[src/rtl/sreg_sched_pkg.sv]
// rtl/sreg_sched_pkg.sv - shared types and constants for the shift-register frame scheduler
//
// Contents:
//   WIDTH_DEF  default frame width / chain depth
//   state_t    scheduler FSM states
//   req_id_t   requester identifier (0 or 1)
//   cnt_w()    counter width helper, never returns less than 1 bit
package sreg_sched_pkg;

  localparam int WIDTH_DEF = 8;

  typedef enum logic [1:0] {
    ST_IDLE  = 2'd0,
    ST_SHIFT = 2'd1,
    ST_CHECK = 2'd2,
    ST_GAP   = 2'd3
  } state_t;

  typedef logic req_id_t;

  function automatic int cnt_w(input int n);
    return (n > 1) ? $clog2(n) : 1;
  endfunction

endpackage

[src/rtl/sreg_frame_sched_if.sv]
// rtl/sreg_frame_sched_if.sv - requester and chain signal bundle for sreg_frame_sched
//
// Signals:
//   req0_valid/req0_data/req0_ready  requester 0 byte handshake
//   req1_valid/req1_data/req1_ready  requester 1 byte handshake
//   sr_clr/sr_shift_en/sr_din        drive into the serial-in chain
//   sr_pout                          chain parallel output
//   done/done_data/done_id/done_err  frame completion report
//   busy                             scheduler not idle
// Modports:
//   master  requester / chain side
//   slave   scheduler side
interface sreg_frame_sched_if #(
  parameter int WIDTH = sreg_sched_pkg::WIDTH_DEF
) ();

  logic                     req0_valid;
  logic [WIDTH-1:0]         req0_data;
  logic                     req0_ready;
  logic                     req1_valid;
  logic [WIDTH-1:0]         req1_data;
  logic                     req1_ready;
  logic                     sr_clr;
  logic                     sr_shift_en;
  logic                     sr_din;
  logic [WIDTH-1:0]         sr_pout;
  logic                     done;
  logic [WIDTH-1:0]         done_data;
  sreg_sched_pkg::req_id_t  done_id;
  logic                     done_err;
  logic                     busy;

  modport master (
    output req0_valid, req0_data, req1_valid, req1_data, sr_pout,
    input  req0_ready, req1_ready, sr_clr, sr_shift_en, sr_din,
           done, done_data, done_id, done_err, busy
  );

  modport slave (
    input  req0_valid, req0_data, req1_valid, req1_data, sr_pout,
    output req0_ready, req1_ready, sr_clr, sr_shift_en, sr_din,
           done, done_data, done_id, done_err, busy
  );

endinterface

[src/rtl/rr_arb2.sv]
// rtl/rr_arb2.sv - two-way round-robin grant with last-grant memory
//
// Ports:
//   clk, res      clock, asynchronous active-low reset
//   en            arbitration allowed this cycle
//   valid0/1      requests
//   upd           a transfer completed this cycle; remember the winner
//   gnt0/1        combinational grants, at most one high
module rr_arb2
  import sreg_sched_pkg::*;
(
  input  logic clk,
  input  logic res,
  input  logic en,
  input  logic valid0,
  input  logic valid1,
  input  logic upd,
  output logic gnt0,
  output logic gnt1
);

  // Resets to 1 so requester 0 wins the first tie.
  req_id_t last_gnt;

  // A lone request always wins; on a tie the requester not served last wins.
  assign gnt0 = en & valid0 & (~valid1 | last_gnt);
  assign gnt1 = en & valid1 & (~valid0 | ~last_gnt);

  // Only a completed transfer moves the pointer, so a withdrawn request
  // leaves the fairness order untouched.
  always_ff @(posedge clk or negedge res) begin
    if (!res) begin
      last_gnt <= 1'b1;
    end else if (upd) begin
      last_gnt <= gnt1;
    end
  end

endmodule

[src/rtl/sreg_frame_sched.sv]
// rtl/sreg_frame_sched.sv - arbitrating serializer for an 8-bit SIPO shift-register chain
//
// Ports:
//   clk  clock, all state on rising edge
//   res  asynchronous active-low reset
//   bus  sreg_frame_sched_if.slave: two requester handshakes, chain drive
//        (sr_clr, sr_shift_en, sr_din), chain readback (sr_pout), frame
//        report (done, done_data, done_id, done_err) and busy
// Parameters:
//   WIDTH    frame width in bits, equal to chain depth
//   GAP_CYC  idle cycles enforced between frames (0 allowed)
module sreg_frame_sched
  import sreg_sched_pkg::*;
#(
  parameter int WIDTH   = WIDTH_DEF,
  parameter int GAP_CYC = 1
) (
  input  logic             clk,
  input  logic             res,
  sreg_frame_sched_if.slave bus
);

  localparam int              CW       = cnt_w(WIDTH);
  localparam int              GW       = cnt_w(GAP_CYC);
  localparam logic [CW-1:0]   CNT_LAST = CW'(WIDTH - 1);
  localparam int              GAP_LAST = (GAP_CYC > 0) ? GAP_CYC - 1 : 0;

  state_t           state;
  state_t           state_n;
  logic [CW-1:0]    cnt;
  logic [GW-1:0]    gap_cnt;
  logic [WIDTH-1:0] hold;
  req_id_t          owner;

  logic             done_q;
  logic [WIDTH-1:0] done_data_q;
  req_id_t          done_id_q;
  logic             done_err_q;

  logic             arb_en;
  logic             gnt0;
  logic             gnt1;
  logic             xfer;
  logic             gap_last;

  // Gating with res keeps ready and sr_clr low while reset is held even
  // if a requester is presenting valid.
  assign arb_en   = (state == ST_IDLE) & res;
  assign xfer     = gnt0 | gnt1;
  assign gap_last = (gap_cnt == GW'(GAP_LAST));

  rr_arb2 u_arb (
    .clk    (clk),
    .res    (res),
    .en     (arb_en),
    .valid0 (bus.req0_valid),
    .valid1 (bus.req1_valid),
    .upd    (xfer),
    .gnt0   (gnt0),
    .gnt1   (gnt1)
  );

  always_comb begin
    state_n = state;
    case (state)
      ST_IDLE:  if (xfer) state_n = ST_SHIFT;
      ST_SHIFT: if (cnt == CNT_LAST) state_n = ST_CHECK;
      ST_CHECK: state_n = (GAP_CYC > 0) ? ST_GAP : ST_IDLE;
      ST_GAP:   if (gap_last) state_n = ST_IDLE;
      default:  state_n = ST_IDLE;
    endcase
  end

  always_ff @(posedge clk or negedge res) begin
    if (!res) begin
      state       <= ST_IDLE;
      cnt         <= '0;
      gap_cnt     <= '0;
      hold        <= '0;
      owner       <= 1'b0;
      done_q      <= 1'b0;
      done_data_q <= '0;
      done_id_q   <= 1'b0;
      done_err_q  <= 1'b0;
    end else begin
      state  <= state_n;
      done_q <= 1'b0;
      case (state)
        ST_IDLE: begin
          if (xfer) begin
            // hold is the only source of the frame from here on, so the
            // requester may change or drop its data freely.
            hold  <= gnt1 ? bus.req1_data : bus.req0_data;
            owner <= gnt1;
            cnt   <= '0;
          end
        end
        ST_SHIFT: begin
          // Explicit terminal wrap keeps non-power-of-two widths in range.
          cnt <= (cnt == CNT_LAST) ? '0 : cnt + 1'b1;
        end
        ST_CHECK: begin
          done_q      <= 1'b1;
          done_data_q <= bus.sr_pout;
          done_id_q   <= owner;
          done_err_q  <= (bus.sr_pout != hold);
          gap_cnt     <= '0;
        end
        ST_GAP: begin
          gap_cnt <= gap_cnt + 1'b1;
        end
        default: ;
      endcase
    end
  end

  assign bus.req0_ready  = gnt0;
  assign bus.req1_ready  = gnt1;
  assign bus.sr_clr      = xfer;

  // Decoded purely from flops: MSB first, one bit per SHIFT cycle.
  assign bus.sr_shift_en = (state == ST_SHIFT);
  assign bus.sr_din      = (state == ST_SHIFT) & hold[CNT_LAST - cnt];

  assign bus.done        = done_q;
  assign bus.done_data   = done_data_q;
  assign bus.done_id     = done_id_q;
  assign bus.done_err    = done_err_q;
  assign bus.busy        = (state != ST_IDLE);

endmodule

[src/flat_wrapper.sv]
// flat-port wrapper written by rule: the top's interface ports become plain ports
module sreg_frame_sched_flat import sreg_sched_pkg::*;
#(
  parameter int WIDTH   = WIDTH_DEF,
  parameter int GAP_CYC = 1
)
  (clk, res, bus_req0_valid, bus_req0_data, bus_req1_valid, bus_req1_data, bus_sr_pout, bus_req0_ready, bus_req1_ready, bus_sr_clr, bus_sr_shift_en, bus_sr_din, bus_done, bus_done_data, bus_done_id, bus_done_err, bus_busy);
  sreg_frame_sched_if #(.WIDTH(WIDTH)) bus_i ();
  input  logic clk;
  input  logic res;
  input wire logic [$bits(bus_i.req0_valid)-1:0] bus_req0_valid;
  input wire logic [$bits(bus_i.req0_data)-1:0] bus_req0_data;
  input wire logic [$bits(bus_i.req1_valid)-1:0] bus_req1_valid;
  input wire logic [$bits(bus_i.req1_data)-1:0] bus_req1_data;
  input wire logic [$bits(bus_i.sr_pout)-1:0] bus_sr_pout;
  output wire logic [$bits(bus_i.req0_ready)-1:0] bus_req0_ready;
  output wire logic [$bits(bus_i.req1_ready)-1:0] bus_req1_ready;
  output wire logic [$bits(bus_i.sr_clr)-1:0] bus_sr_clr;
  output wire logic [$bits(bus_i.sr_shift_en)-1:0] bus_sr_shift_en;
  output wire logic [$bits(bus_i.sr_din)-1:0] bus_sr_din;
  output wire logic [$bits(bus_i.done)-1:0] bus_done;
  output wire logic [$bits(bus_i.done_data)-1:0] bus_done_data;
  output wire logic [$bits(bus_i.done_id)-1:0] bus_done_id;
  output wire logic [$bits(bus_i.done_err)-1:0] bus_done_err;
  output wire logic [$bits(bus_i.busy)-1:0] bus_busy;
  assign bus_i.req0_valid = bus_req0_valid;
  assign bus_i.req0_data = bus_req0_data;
  assign bus_i.req1_valid = bus_req1_valid;
  assign bus_i.req1_data = bus_req1_data;
  assign bus_i.sr_pout = bus_sr_pout;
  assign bus_req0_ready = bus_i.req0_ready;
  assign bus_req1_ready = bus_i.req1_ready;
  assign bus_sr_clr = bus_i.sr_clr;
  assign bus_sr_shift_en = bus_i.sr_shift_en;
  assign bus_sr_din = bus_i.sr_din;
  assign bus_done = bus_i.done;
  assign bus_done_data = bus_i.done_data;
  assign bus_done_id = bus_i.done_id;
  assign bus_done_err = bus_i.done_err;
  assign bus_busy = bus_i.busy;
  sreg_frame_sched #(.WIDTH(WIDTH), .GAP_CYC(GAP_CYC)) u_core (.clk(clk), .res(res), .bus(bus_i));
endmodule
[config.mk]
export PLATFORM = ihp-sg13g2
export DESIGN_NAME = sreg_frame_sched_flat
export DESIGN_NICKNAME = d
export VERILOG_FILES = /design/src/rtl/sreg_sched_pkg.sv /design/src/rtl/sreg_frame_sched_if.sv /design/src/rtl/rr_arb2.sv /design/src/rtl/sreg_frame_sched.sv /design/src/flat_wrapper.sv
export SDC_FILE = /design/constraint.sdc
export NUM_CORES = 1
export LEC_CHECK = 0
export BUFFER_PORTS_ARGS = -buffer_cell sg13g2_buf_2
export CAP_MARGIN = 20
export CORE_MARGIN = 18
export CORE_UTILIZATION = 52
export CTS_CLUSTER_DIAMETER = 200
export DETAILED_ROUTE_END_ITERATION = 16
export PLACE_DENSITY = 0.81
export SLEW_MARGIN = 20
export SYNTH_ARGS = -nofsm -noshare
export SYNTH_HDL_FRONTEND = slang
export SYNTH_HIERARCHICAL = 1
export SYNTH_SLANG_ARGS = --single-unit
export TNS_END_PERCENT = 5
[constraint.sdc]
create_clock -name clk -period 1.8 [get_ports clk]
set_clock_uncertainty 0.2 [all_clocks]
set_input_delay 0 -clock clk [delete_from_list [all_inputs] [get_ports clk]]
set_output_delay 0 -clock clk [all_outputs]
set_load 0.02 [all_outputs]
# Word-level counts from Yosys, hierarchy flattened
# Index checks and enable logic that the tools add are counted.
# word_totals
regBits	27
inputBits	28
word_cells	53
# classes
addsub	3
n_lt_le_gt_ge	1
eq_ne	8
mux	12
bitwise_logic	12
reduce_logical	7
# op_table
op	count
two-way mux 8 bit	1
inequality test 8 bit	1
one-hot mux 2 bit (4 select lines)	1
bitwise AND 1 bit	6
two-way mux 2 bit	3
two-way mux 3 bit	2
one-hot mux 3 bit (2 select lines)	1
nonzero test 2 bit	3
== test 2 bit (second input constant)	2
< comparator 3 x 4 -> 1 bit (second input constant)	1
inequality test 2 bit (second input constant)	2
AND reduction 2 bit	2
adder 3 x 1 -> 3 bit (second input constant)	1
binary-select mux 1 bit (select 3 bit)	1
== test 3 bit (second input constant)	1
inverter 1 bit	3
bitwise OR 1 bit	3
AND reduction 3 bit	1
subtractor 3 bit (first input constant)	1
== test 2 x 1 -> 1 bit (second input constant)	1
zero test 2 bit	1
two-way mux 1 bit	2
inequality test 2 x 1 -> 1 bit (second input constant)	1
one-hot mux 1 bit (2 select lines)	1
adder 1 bit (second input constant)	1

# Longest topological paths before layout
# Gate-level depths: netlist (run 1).
# depth
ltp_word	7
depth_mapped	13
mapped_depth_nobuf	9

# Modules after synthesis
# Netlist (run 1), hierarchy kept.
# modules_own_cells
mod	n_inst	cells_per_inst	area_per_inst_um2	seq_area_each_um2
sreg_frame_sched	1	131	2453.0	1273.7
rr_arb2	1	8	117.9	49.0

# Worst setup path after synthesis (run 1)
# OpenSTA, ideal clock, no wires.
# synth_path
kind	register to register
from	register u_core.state[1]
to	register u_core.hold[7]
arrival_ns	1.319
path_slack_ns	0.159
path_stages_with_launch	14
path_buffers	4
synth_period_minus_slack_ns	1.641
cell_sequence	dfrbpq_1 -> buf_8 -> nor2_2 -> and2_1 -> nand2_2 -> a21oi_2 -> buf_8 -> nor2_2 -> inv_1 -> and2_1 -> buf_8 -> buf_16 -> nor2_2 -> a21oi_2
# synth_via
elab_chain_cells	6
elab_cells_between_ends	9
cone_classes	mux: 1; bitwise: 6; reduce/logical: 2
# synth_lines
item	line_no	source
from (decl)	sreg_frame_sched.sv:28	state_t state;
from (signal assigned)	sreg_frame_sched.sv:86	state <= state_n;
zero test 2 bit	sreg_frame_sched.sv:48	assign arb_en = (state == ST_IDLE) & res;
bitwise AND 1 bit	sreg_frame_sched.sv:48	
net u_core.arb_en	sreg_frame_sched.sv:40	logic arb_en;
bitwise AND 1 bit (2 in a row)	rr_arb2.sv:27	assign gnt1 = en & valid1 & (~valid0 | ~last_gnt);
net bus_req1_ready	flat_wrapper.sv:17	output wire logic [$bits(bus_i.req1_ready)-1:0] bus_req1_ready;
bitwise OR 1 bit	sreg_frame_sched.sv:49	assign xfer = gnt0 | gnt1;
net bus_sr_clr	flat_wrapper.sv:18	output wire logic [$bits(bus_i.sr_clr)-1:0] bus_sr_clr;
AND reduction 2 bit (no line)	-	
to (signal assigned)	sreg_frame_sched.sv:93	hold <= gnt1 ? bus.req1_data : bus.req0_data;
to (decl)	sreg_frame_sched.sv:32	logic [WIDTH-1:0] hold;
# The timed path passes the listed nets, and every way through them passes these cells.
# A chain may end at the register's enable or synchronous reset.

# Worst setup path after layout (run 1)
# layout_path
from	register u_core.state[0]
to	register u_core.hold[0]
# layout_via
elab_chain_cells	6
elab_cells_between_ends	9
cone_classes	mux: 1; bitwise: 6; reduce/logical: 2
# layout_lines
item	line_no
zero test 2 bit *	sreg_frame_sched.sv:48
bitwise AND 1 bit *	sreg_frame_sched.sv:48
net u_core.arb_en	sreg_frame_sched.sv:40
bitwise AND 1 bit, on equally long branches (2 in a row)	rr_arb2.sv:26, rr_arb2.sv:27
bitwise OR 1 bit	sreg_frame_sched.sv:49
AND reduction 2 bit (no line)	-
# The timed path passes the listed nets; every way through them passes the cells marked *.

==> flow_metrics.env, run 1 <==
export IMPL_placed_area_um2=2900
export IMPL_synth_warnings=5
export IMPL_drive_gt1_share_pct=26.6
export IMPL_fp_dieW_um=106
export IMPL_ir_drop_v=0.00641
export IMPL_grt_start_max_net_pins=9
export IMPL_cts_inserted_buffers=5
export IMPL_crit_path_top_delay_cell="dfrbpq_1"
export IMPL_maxCapViolCount=0
export IMPL_status="finished clean"
export IMPL_place_ws_ps=115
export IMPL_cts_sink_count=27
export IMPL_fanout_violations=0
export IMPL_syn_area_um2=2570
export IMPL_grt_pass1_wl_mm=8.86
export IMPL_setup_slack_ps=143
export IMPL_crit_type="flip-flop to flip-flop"
export IMPL_antenna_cells=0
export IMPL_cp_slowest_stage_delay_ps=260
export IMPL_yosys_top_cells_area="dfrbpq_1, mux2_1, a21oi_1, xor2_1, nor2b_1"
export IMPL_cp_top_family="simple AND/OR/NAND/NOR gates"
export IMPL_cp_max_fo=8
export IMPL_grt_pass1_vias=1292
export IMPL_drtPass1Iterations=4
export IMPL_portBuffers=44
export IMPL_num_vias=1289
export IMPL_gp_congestion=0.532
export IMPL_clk_pin_slew_ps=50
export IMPL_synth_top_cell_by_area="dfrbpq_1"
export IMPL_cp_num_buf_inv=2
export IMPL_crit_chain="nor2_2, and2_1, nand2_1, a21oi_1, nor2_2, inv_1, and2_1, buf_2, nor2_1, a21oi_1"
export IMPL_synth_fp_nets=167
export IMPL_synth_flop_cell="dfrbpq_1"
export IMPL_ys_ff_latch=27
export IMPL_detail_route_wl_per_cell_um=25.2
export IMPL_n_tap_cell=0
export IMPL_core_area_um2=4740
export IMPL_startpoint_type="flip-flop"
export IMPL_fillers=201
export IMPL_setup_viol_count_final=0
export IMPL_synth_commonest_cells="dfrbpq_1, a21oi_1"
export IMPL_fp_row_count=18
export IMPL_cts_root_buf="buf_4"
export IMPL_arrival_ps=1530
export IMPL_fmax_ghz=0.603
export IMPL_drt_vias_per_instance=5.81
export IMPL_syn_inst=139
export IMPL_dp_hpwl_mm=3.97
export IMPL_timing_final_crit_share_pct=92.1
export IMPL_setup_tns_ps=0
export IMPL_worst_pin_slew_ps=241
export IMPL_cts_htree_levels=2
export IMPL_finish_net_count=251
export IMPL_synth_most_common_cell="dfrbpq_1"
export IMPL_gr_total_overflow=0
export IMPL_ys_types=27
export IMPL_final_antenna_net_count=0
export IMPL_instances_no_fill=222
export IMPL_drc=0
export IMPL_fin_area_um2=3450
export IMPL_hold_path_class="flip-flop to flip-flop"
export IMPL_dpl_cell_count=186
export IMPL_initial_utilization_pct=54.3
export IMPL_worstPathRequired_ps=1670
export IMPL_area_growth_synth_to_final_pct=34.1
export IMPL_cts_path_max_buffers=2
export IMPL_ff_latch_area_um2=1320
export IMPL_antenna_found_initial=0
export IMPL_worstSkewPairLatency_ps=200
export IMPL_wl_mm=5.58
export IMPL_cts_tree="built"
export IMPL_io_pins=45
export IMPL_drtIter0Drc=76
export IMPL_slew_headroom_pct=90.4
export IMPL_fp_dieArea_um2=11300
export IMPL_maxSlewViolCount=0
export IMPL_yosys_area_top_type_share_pct=51.4
export IMPL_period_minus_slack_ps=1660
export IMPL_rsz0062_at_grt="false"
export IMPL_yosysSeqAreaShare_pct=51.4
export IMPL_multi_input_area_um2=1050
export IMPL_syn_avg_cell_area_um2=18.5
export IMPL_endpoint_kind="flip-flop"
export IMPL_hold_viol=0
export IMPL_grt_usage_pct=7.40
export IMPL_p_leak_nw=112
export IMPL_powerDensity_nw_per_um2=704
export IMPL_die_h_um=106
==> worst paths after layout <==
check | startpoint | end | slack, ps | depth (start not counted)
worst max-delay path | u_core/state[0] | u_core/hold[0] | 140 | 10
worst min-delay path | u_core/bus.done_err | u_core/bus.done_err | 120 | 1
worst max register to register | u_core/state[0] | u_core/hold[0] | 140 | 10
worst min register to register | u_core/bus.done_err | u_core/bus.done_err | 120 | 1
max in group asynchronous | res | u_core/gap_cnt | 660 | 4
min in group asynchronous | res | u_core/hold[4] | 210 | 2
==> worst reg2reg max path, stage by stage (launching register included) <==
cell	delay [ps]
dfrbpq_1	260
nor2_2	130
and2_1	140
nand2_1	60
a21oi_1	150
nor2_2	80
inv_1	90
and2_1	160
buf_2	150
nor2_1	50
a21oi_1	60
==> metal layers <==
metal / part of all wire, % / global-route usage [%] / wire length (um)
Metal2: 56 / 20.2 / 3120
Metal4: 5.4 / 0.963 / 301
Metal5: 0 / 0 / 0
Metal3: 39 / 9.86 / 2160
==> layout by cell type, fill, tap and decap left out, types with 2 or more instances in the layout <==
cell type / Yosys / layout
buf_2: 1 / 45
dlygate4sd3_1: 0 / 28
dfrbpq_1: 27 / 27
a21oi_1: 17 / 17
inv_1: 10 / 11
buf_1: 1 / 11
nor2_1: 10 / 10
mux2_1: 10 / 10
nor2b_1: 10 / 10
xor2_1: 8 / 8
nand2_1: 6 / 6
o21ai_1: 6 / 6
buf_4: 1 / 5
nor2_2: 4 / 4
a21oi_2: 4 / 4
nor4_1: 3 / 3
and2_1: 3 / 3
a22oi_1: 3 / 3
nor3_1: 3 / 3
a21o_1: 2 / 2
==> cell families after synthesis <==
group / count (synthesis) / synth area share, %
and+or+nand+nor: 44 / 15.0
AOI/OAI and AO/OA: 32 / 12.6
xor gates and xnor gates: 8 / 4.52
DFF: 27 / 51.4
muxes: 11 / 8.54
buffers and inverters: 17 / 7.83
==> sequential cells by signal, indices dropped and copies added (netlist names) <==
| register | count |
|---|---|
| u_core/bus.done_data | 8 |
| u_core/hold | 8 |
| u_core/cnt | 3 |
| u_core/state | 2 |
| u_core/bus.done | 1 |
| u_core/bus.done_err | 1 |
| u_core/bus.done_id | 1 |
| u_core/gap_cnt | 1 |
| u_core/owner | 1 |
| u_core/u_arb/last_gnt | 1 |
==> final cells by class <==
cell class	count	area share [%]
flip-flops and latches	27	38.4
clock buffers	5	2.11
repair buffers	84	27.4
inverters	10	1.58
clock inverters	1	0.158
multi-input cells	95	30.4
==> through the flow <==
stage          util [%]  hold slack, ps  total power, mW
2_1_floorplan         -            -119             1.90
3_3_place_gp       61.1            8.40             2.11
3_5_place_dp       61.1            9.24             2.15
4_1_cts            72.5             118             2.42
5_1_grt            72.8             135             2.56
6_report           72.8             117             2.43
==> power breakdown <==
group	switching, mW	internal, mW
logic	0.409	0.417
registers	0.162	1.21
clock network	0.125	0.104
total	0.696	1.73
==> what timing repair did <==
| action | CTS | global route |
|---|---|---|
| gates resized for setup | 0 | 1 |
| setup buffers | 0 | 2 |
| endpoints found under the hold margin | 24 | 0 |
| setup endpoints to repair | 0 | 7 |
| hold buffers | 28 | 0 |
Power figures use the tool's default switching activity.
==> inputs of run 2 (changes only) <==
==> constraint.sdc (replaced) <==
create_clock -name clk -period 1.9 [get_ports clk]
set_clock_uncertainty 0.2 [all_clocks]
set_input_delay 0 -clock clk [delete_from_list [all_inputs] [get_ports clk]]
set_output_delay 0 -clock clk [all_outputs]
set_load 0.02 [all_outputs]
==> run 2 against run 1 <==
  * Clock-buffer cell count is the same
  * Worst setup slack worse by 36 ps
  * Highest routed layer is now Metal5
  * Largest power group unchanged
  * Maximum frequency fell by 7.6%
==> flow_metrics.env, run 2 (same netlist as run 1, synthesis figures left out) <==
export IMPL_status="finished clean"
export IMPL_placed_area_um2=2890
export IMPL_wl_metal3_mm=2.03
export IMPL_fillers=195
export IMPL_switchingPower_uw=654
export IMPL_cp_slowest_stage_delay_ps=400
export IMPL_drtIter0Drc=99
export IMPL_gp_congestion=0.531
export IMPL_place_ws_ps=209
export IMPL_fanout_violations=0
export IMPL_r2r_end="u_core/hold[2]"
export IMPL_fp_dieArea_um2=11300
export IMPL_grt_start_max_net_pins=9
export IMPL_cts_htree_levels=2
export IMPL_p_leak_nw=112
export IMPL_p_comb_share_pct=34.4
export IMPL_die_h_um=106
export IMPL_grt_pass1_wl_mm=8.53
export IMPL_cp_common_cell="a21oi_1"
export IMPL_setup_viol_count_final=0
export IMPL_crit_chain="nor2_2, and2_1, nand2_2, a21oi_2, buf_2, a21oi_1, dlygate4sd3_1, a21oi_1"
export IMPL_cp_max_fo=8
export IMPL_hold_path_class="flip-flop to flip-flop"
export IMPL_area_growth_synth_to_final_pct=34.4
export IMPL_ff_latch_area_um2=1320
export IMPL_endpoint_kind="flip-flop"
export IMPL_startpoint_type="flip-flop"
export IMPL_antenna_found_initial=0
export IMPL_period_minus_slack_ps=1790
export IMPL_cts_path_max_buffers=2
export IMPL_dp_hpwl_mm=4.05
export IMPL_worst_pin_slew_ps=285
export IMPL_antenna_cells=0
export IMPL_setup_slack_ps=107
export IMPL_maxSlewViolCount=0
export IMPL_power_frac_clock_pct=9.2
export IMPL_fp_dieW_um=106
export IMPL_wl_mm=5.41
export IMPL_wl_metal4_um=231
export IMPL_r2r_worst_path_cells=8
export IMPL_rrSetupSlack_ps=110
export IMPL_portBuffers=44
export IMPL_gr_total_overflow=0
export IMPL_fin_area_um2=3460
export IMPL_num_vias=1273
export IMPL_cts_tree="built"
export IMPL_initial_utilization_pct=54.3
export IMPL_slew_headroom_pct=88.6
export IMPL_drive_gt1_share_pct=26.9
export IMPL_swShare_pct=28.4
export IMPL_maxCapViolCount=0
export IMPL_most_common_layout_cells="buf_2, dlygate4sd3_1, dfrbpq_1, a21oi_1"
export IMPL_arrival_ps=1660
export IMPL_crit_type="flip-flop to flip-flop"
export IMPL_clk_pin_slew_ps=50
export IMPL_n_tap_cell=0
export IMPL_grt_pass1_vias=1257
export IMPL_final_antenna_net_count=0
export IMPL_cp_endpoint="u_core/hold[2]"
export IMPL_fmax_ghz=0.558
export IMPL_worstPathRequired_ps=1760
export IMPL_fp_row_count=18
export IMPL_drtPass1Iterations=4
export IMPL_layout_commonest_cell="buf_2"
export IMPL_io_pins=45
export IMPL_worstSetupStartpoint="u_core/state[0]"
export IMPL_r2r_start="u_core/state[0]"
export IMPL_powerDensity_nw_per_um2=667
export IMPL_timing_final_crit_share_pct=94.4
export IMPL_hold_start="u_core/bus.done_err"
export IMPL_crit_path_top_delay_cell="dlygate4sd3_1"
export IMPL_cts_sink_count=27
export IMPL_multi_input_area_um2=1050
export IMPL_setup_tns_ps=0
export IMPL_min_path_cells=1
export IMPL_ir_drop_v=0.00540
export IMPL_rsz0062_at_grt="false"
export IMPL_drt_vias_per_instance=5.71
export IMPL_seq_power_share_pct=56.3
export IMPL_cts_inserted_buffers=5
export IMPL_worstSkewPairLatency_ps=200
export IMPL_highest_layer="Metal5"
export IMPL_intPower_mw=1.65
export IMPL_wl_metal2_mm=3.14
export IMPL_detail_route_wl_per_cell_um=24.2
export IMPL_hold_viol=0
export IMPL_core_area_um2=4740
export IMPL_grt_usage_pct=7.06
export IMPL_finish_net_count=252
export IMPL_cts_root_buf="buf_4"
export IMPL_worst_hold_slack_ps=119
export IMPL_drc=0
==> run 2: cell types whose count changed in the layout (fill, tap and decap cells not counted) <==
cell / change
buf_2: +1
==> run 2: how the worst min path moves through the flow <==
stage,end,slack [ps]
after floorplan,bus_req1_ready,-120
after global placement,u_core/bus.done_data[0],8
after detailed placement,u_core/bus.done_data[2],10
after CTS,u_core/bus.done_err,120
after global routing,u_core/bus.done_err,130
final,u_core/bus.done_err,120
==> run 2: final cells by class <==
class | instances | share of cell area (%)
Sequential cell | 27 | 38.3
Timing Repair Buffer | 85 | 27.6
Multi-Input combinational cell | 95 | 30.3
Inverter | 10 | 1.57
Clock inverter | 1 | 0.157
Clock buffer | 5 | 2.10
==> run 2: critical path, delay by kind of cell, from the launching register on <==
kind | cells | cell delay [ps]
AND/OR/NAND/NOR | 3 | 340
buffers and inverters | 2 | 560
AO/OA/AOI/OAI | 3 | 310
flip-flops | 1 | 250
==> run 2: per-stage QoR <==
step	cells	util [%]	power [mW]
4_1_cts	219	72.3	2.30
6_report	223	73.0	2.31
2_1_floorplan	139	-	1.80
3_3_place_gp	185	61.0	2.00
3_5_place_dp	185	61.0	2.04
5_1_grt	223	73.0	2.43
==> run 2: power by group through the flow <==
stage          Sequential [mW]  Clock [mW]  Combinational, mW
2_1_floorplan             1.32           0              0.486
3_3_place_gp              1.29           0              0.703
3_5_place_dp              1.31           0              0.728
4_1_cts                   1.30       0.214              0.787
5_1_grt                   1.33       0.238              0.864
6_report                  1.30       0.213              0.794
==> run 2: layer usage <==
| layer | vias to the layer above | track usage, % |
|---|---|---|
| Metal5 | - | 0 |
| Metal4 | 2 | 0.131 |
| Metal3 | 50 | 9.10 |
| Metal2 | 559 | 20.5 |
| Metal1 | 662 | - |
==> run 2: what timing repair did <==
action,in CTS,in global routing
setup buffers,0,4
endpoints found under the hold margin,24,0
endpoints found under the setup margin,0,6
hold buffers,28,0
gates resized for setup,0,2
==> inputs of run 3 (changes only) <==
--- a/config.mk
+++ b/config.mk
@@ -9,6 +9,7 @@
 export CAP_MARGIN = 20
 export CORE_MARGIN = 18
 export CORE_UTILIZATION = 52
+export CTS_BUF_LIST = sg13g2_buf_8 sg13g2_buf_16
 export CTS_CLUSTER_DIAMETER = 200
 export DETAILED_ROUTE_END_ITERATION = 16
 export PLACE_DENSITY = 0.81
==> run 3 against run 2 <==
  * Via count is 3.2% lower
  * Highest routed layer is now Metal4
  * Critical endpoint unchanged
  * Register-to-register slack hardly changed
  * Critical path type unchanged
  * Cell area is 0.94% lower
  * Largest power group unchanged
==> flow_metrics.env, run 3 (same netlist as run 1, synthesis figures left out) <==
export IMPL_multi_input_area_um2=1050
export IMPL_grt_pass1_wl_mm=8.42
export IMPL_worst_pin_slew_ps=283
export IMPL_antenna_found_initial=0
export IMPL_grt_usage_pct=6.95
export IMPL_io_pins=45
export IMPL_endpoint_kind="flip-flop"
export IMPL_setup_viol_count_final=0
export IMPL_maxSlewViolCount=0
export IMPL_num_vias=1232
export IMPL_portBuffers=44
export IMPL_wl_mm=5.23
export IMPL_most_common_layout_cells="buf_2, dfrbpq_1, dlygate4sd3_1, a21oi_1, inv_1"
export IMPL_cts_path_max_buffers=2
export IMPL_fanout_violations=0
export IMPL_finish_net_count=245
export IMPL_ir_drop_v=0.00500
export IMPL_final_antenna_net_count=0
export IMPL_cts_inserted_buffers=5
export IMPL_status="finished clean"
export IMPL_dp_hpwl_mm=4.05
export IMPL_drc=0
export IMPL_arrival_ps=1610
export IMPL_initial_utilization_pct=54.3
export IMPL_fp_row_count=18
export IMPL_worstPathRequired_ps=1710
export IMPL_die_h_um=106
export IMPL_layout_commonest_cell="buf_2"
export IMPL_powerDensity_nw_per_um2=702
export IMPL_gr_total_overflow=0
export IMPL_fillers=203
export IMPL_hold_path_class="input pin to flip-flop"
export IMPL_fmax_ghz=0.556
export IMPL_n_tap_cell=0
export IMPL_p_leak_nw=113
export IMPL_gp_congestion=0.531
export IMPL_rsz0062_at_grt="true"
export IMPL_slew_headroom_pct=88.7
export IMPL_cts_root_buf="buf_8"
export IMPL_drt_vias_per_instance=5.70
export IMPL_fp_dieW_um=106
export IMPL_clk_pin_slew_ps=30
export IMPL_fp_dieArea_um2=11300
export IMPL_setup_slack_ps=103
export IMPL_maxCapViolCount=0
export IMPL_drtIter0Drc=83
export IMPL_grt_start_max_net_pins=9
export IMPL_place_ws_ps=209
export IMPL_cp_max_fo=8
export IMPL_area_growth_synth_to_final_pct=33.2
export IMPL_setup_tns_ps=0
export IMPL_worstSkewPairLatency_ps=140
export IMPL_cts_sink_count=27
export IMPL_drive_gt1_share_pct=27.8
export IMPL_period_minus_slack_ps=1800
export IMPL_timing_final_crit_share_pct=94.6
export IMPL_startpoint_type="flip-flop"
export IMPL_cts_tree="built"
export IMPL_crit_type="flip-flop to flip-flop"
export IMPL_ff_latch_area_um2=1320
export IMPL_detail_route_wl_per_cell_um=24.2
export IMPL_cts_htree_levels=2
export IMPL_antenna_cells=0
export IMPL_drtPass1Iterations=4
export IMPL_hold_viol=0
export IMPL_grt_pass1_vias=1234
export IMPL_core_area_um2=4740
-- run 3: metal layers --
layer / wire (um) / GRT usage, % / share of wire (%)
Metal5: 0 / 0 / 0
Metal4: 149 / 0 / 2.8
Metal3: 2000 / 8.97 / 38
Metal2: 3080 / 20.3 / 59
-- run 3: worst paths after layout --
path                                startpoint             endpoint  slack, ps  cells past startpoint
max in group asynchronous                  res       u_core/hold[5]        720                      4
setup / recovery               u_core/state[0]       u_core/hold[2]        100                      8
min in group asynchronous                  res       u_core/hold[7]        270                      2
hold reg to reg            u_core/bus.done_err  u_core/bus.done_err        110                      1
hold / removal                  bus_req1_valid      u_core/state[0]         20                      5
setup reg to reg               u_core/state[0]       u_core/hold[2]        100                      8
-- run 3: metrics by stage --
stage | power, mW | std cells | hold slack, ps | util (%) | instance area (um^2)
2_1_floorplan | 1.80 | 139 | -119 | - | 2570
3_3_place_gp | 2.00 | 185 | 8.23 | 61.0 | 2890
3_5_place_dp | 2.04 | 185 | 9.79 | 61.0 | 2890
4_1_cts | 2.41 | 216 | 17.5 | 72.2 | 3420
5_1_grt | 2.53 | 216 | 39.3 | 72.3 | 3420
6_report | 2.40 | 216 | 22.5 | 72.3 | 3420
-- run 3: cell type report --
cell class	instances	area share, %
Clock buffer	5	3.44
Timing Repair Buffer	78	25.6
Multi-Input combinational cell	95	30.6
Sequential cell	27	38.6
Clock inverter	1	0.159
Inverter	10	1.59
-- run 3: power breakdown --
group / internal (mW) / switching, mW
Combinational: 0.397 / 0.381
Clock: 0.196 / 0.126
Sequential: 1.15 / 0.153
Total: 1.74 / 0.661
-- run 3: critical path, cell delays in order, from the launching register on --
cell and delay (ps):
dfrbpq_1 250, nor2_2 150, and2_1 140, nand2_2 60
a21oi_2 140, buf_2 160, a21oi_1 70, dlygate4sd3_1 400
a21oi_1 100
-- run 3: what timing repair did --
item,in CTS,in global routing
setup buffers,0,0
hold endpoints to repair,21,0
hold buffers,25,0
gates resized for setup,0,2
endpoints found under the setup margin,0,4
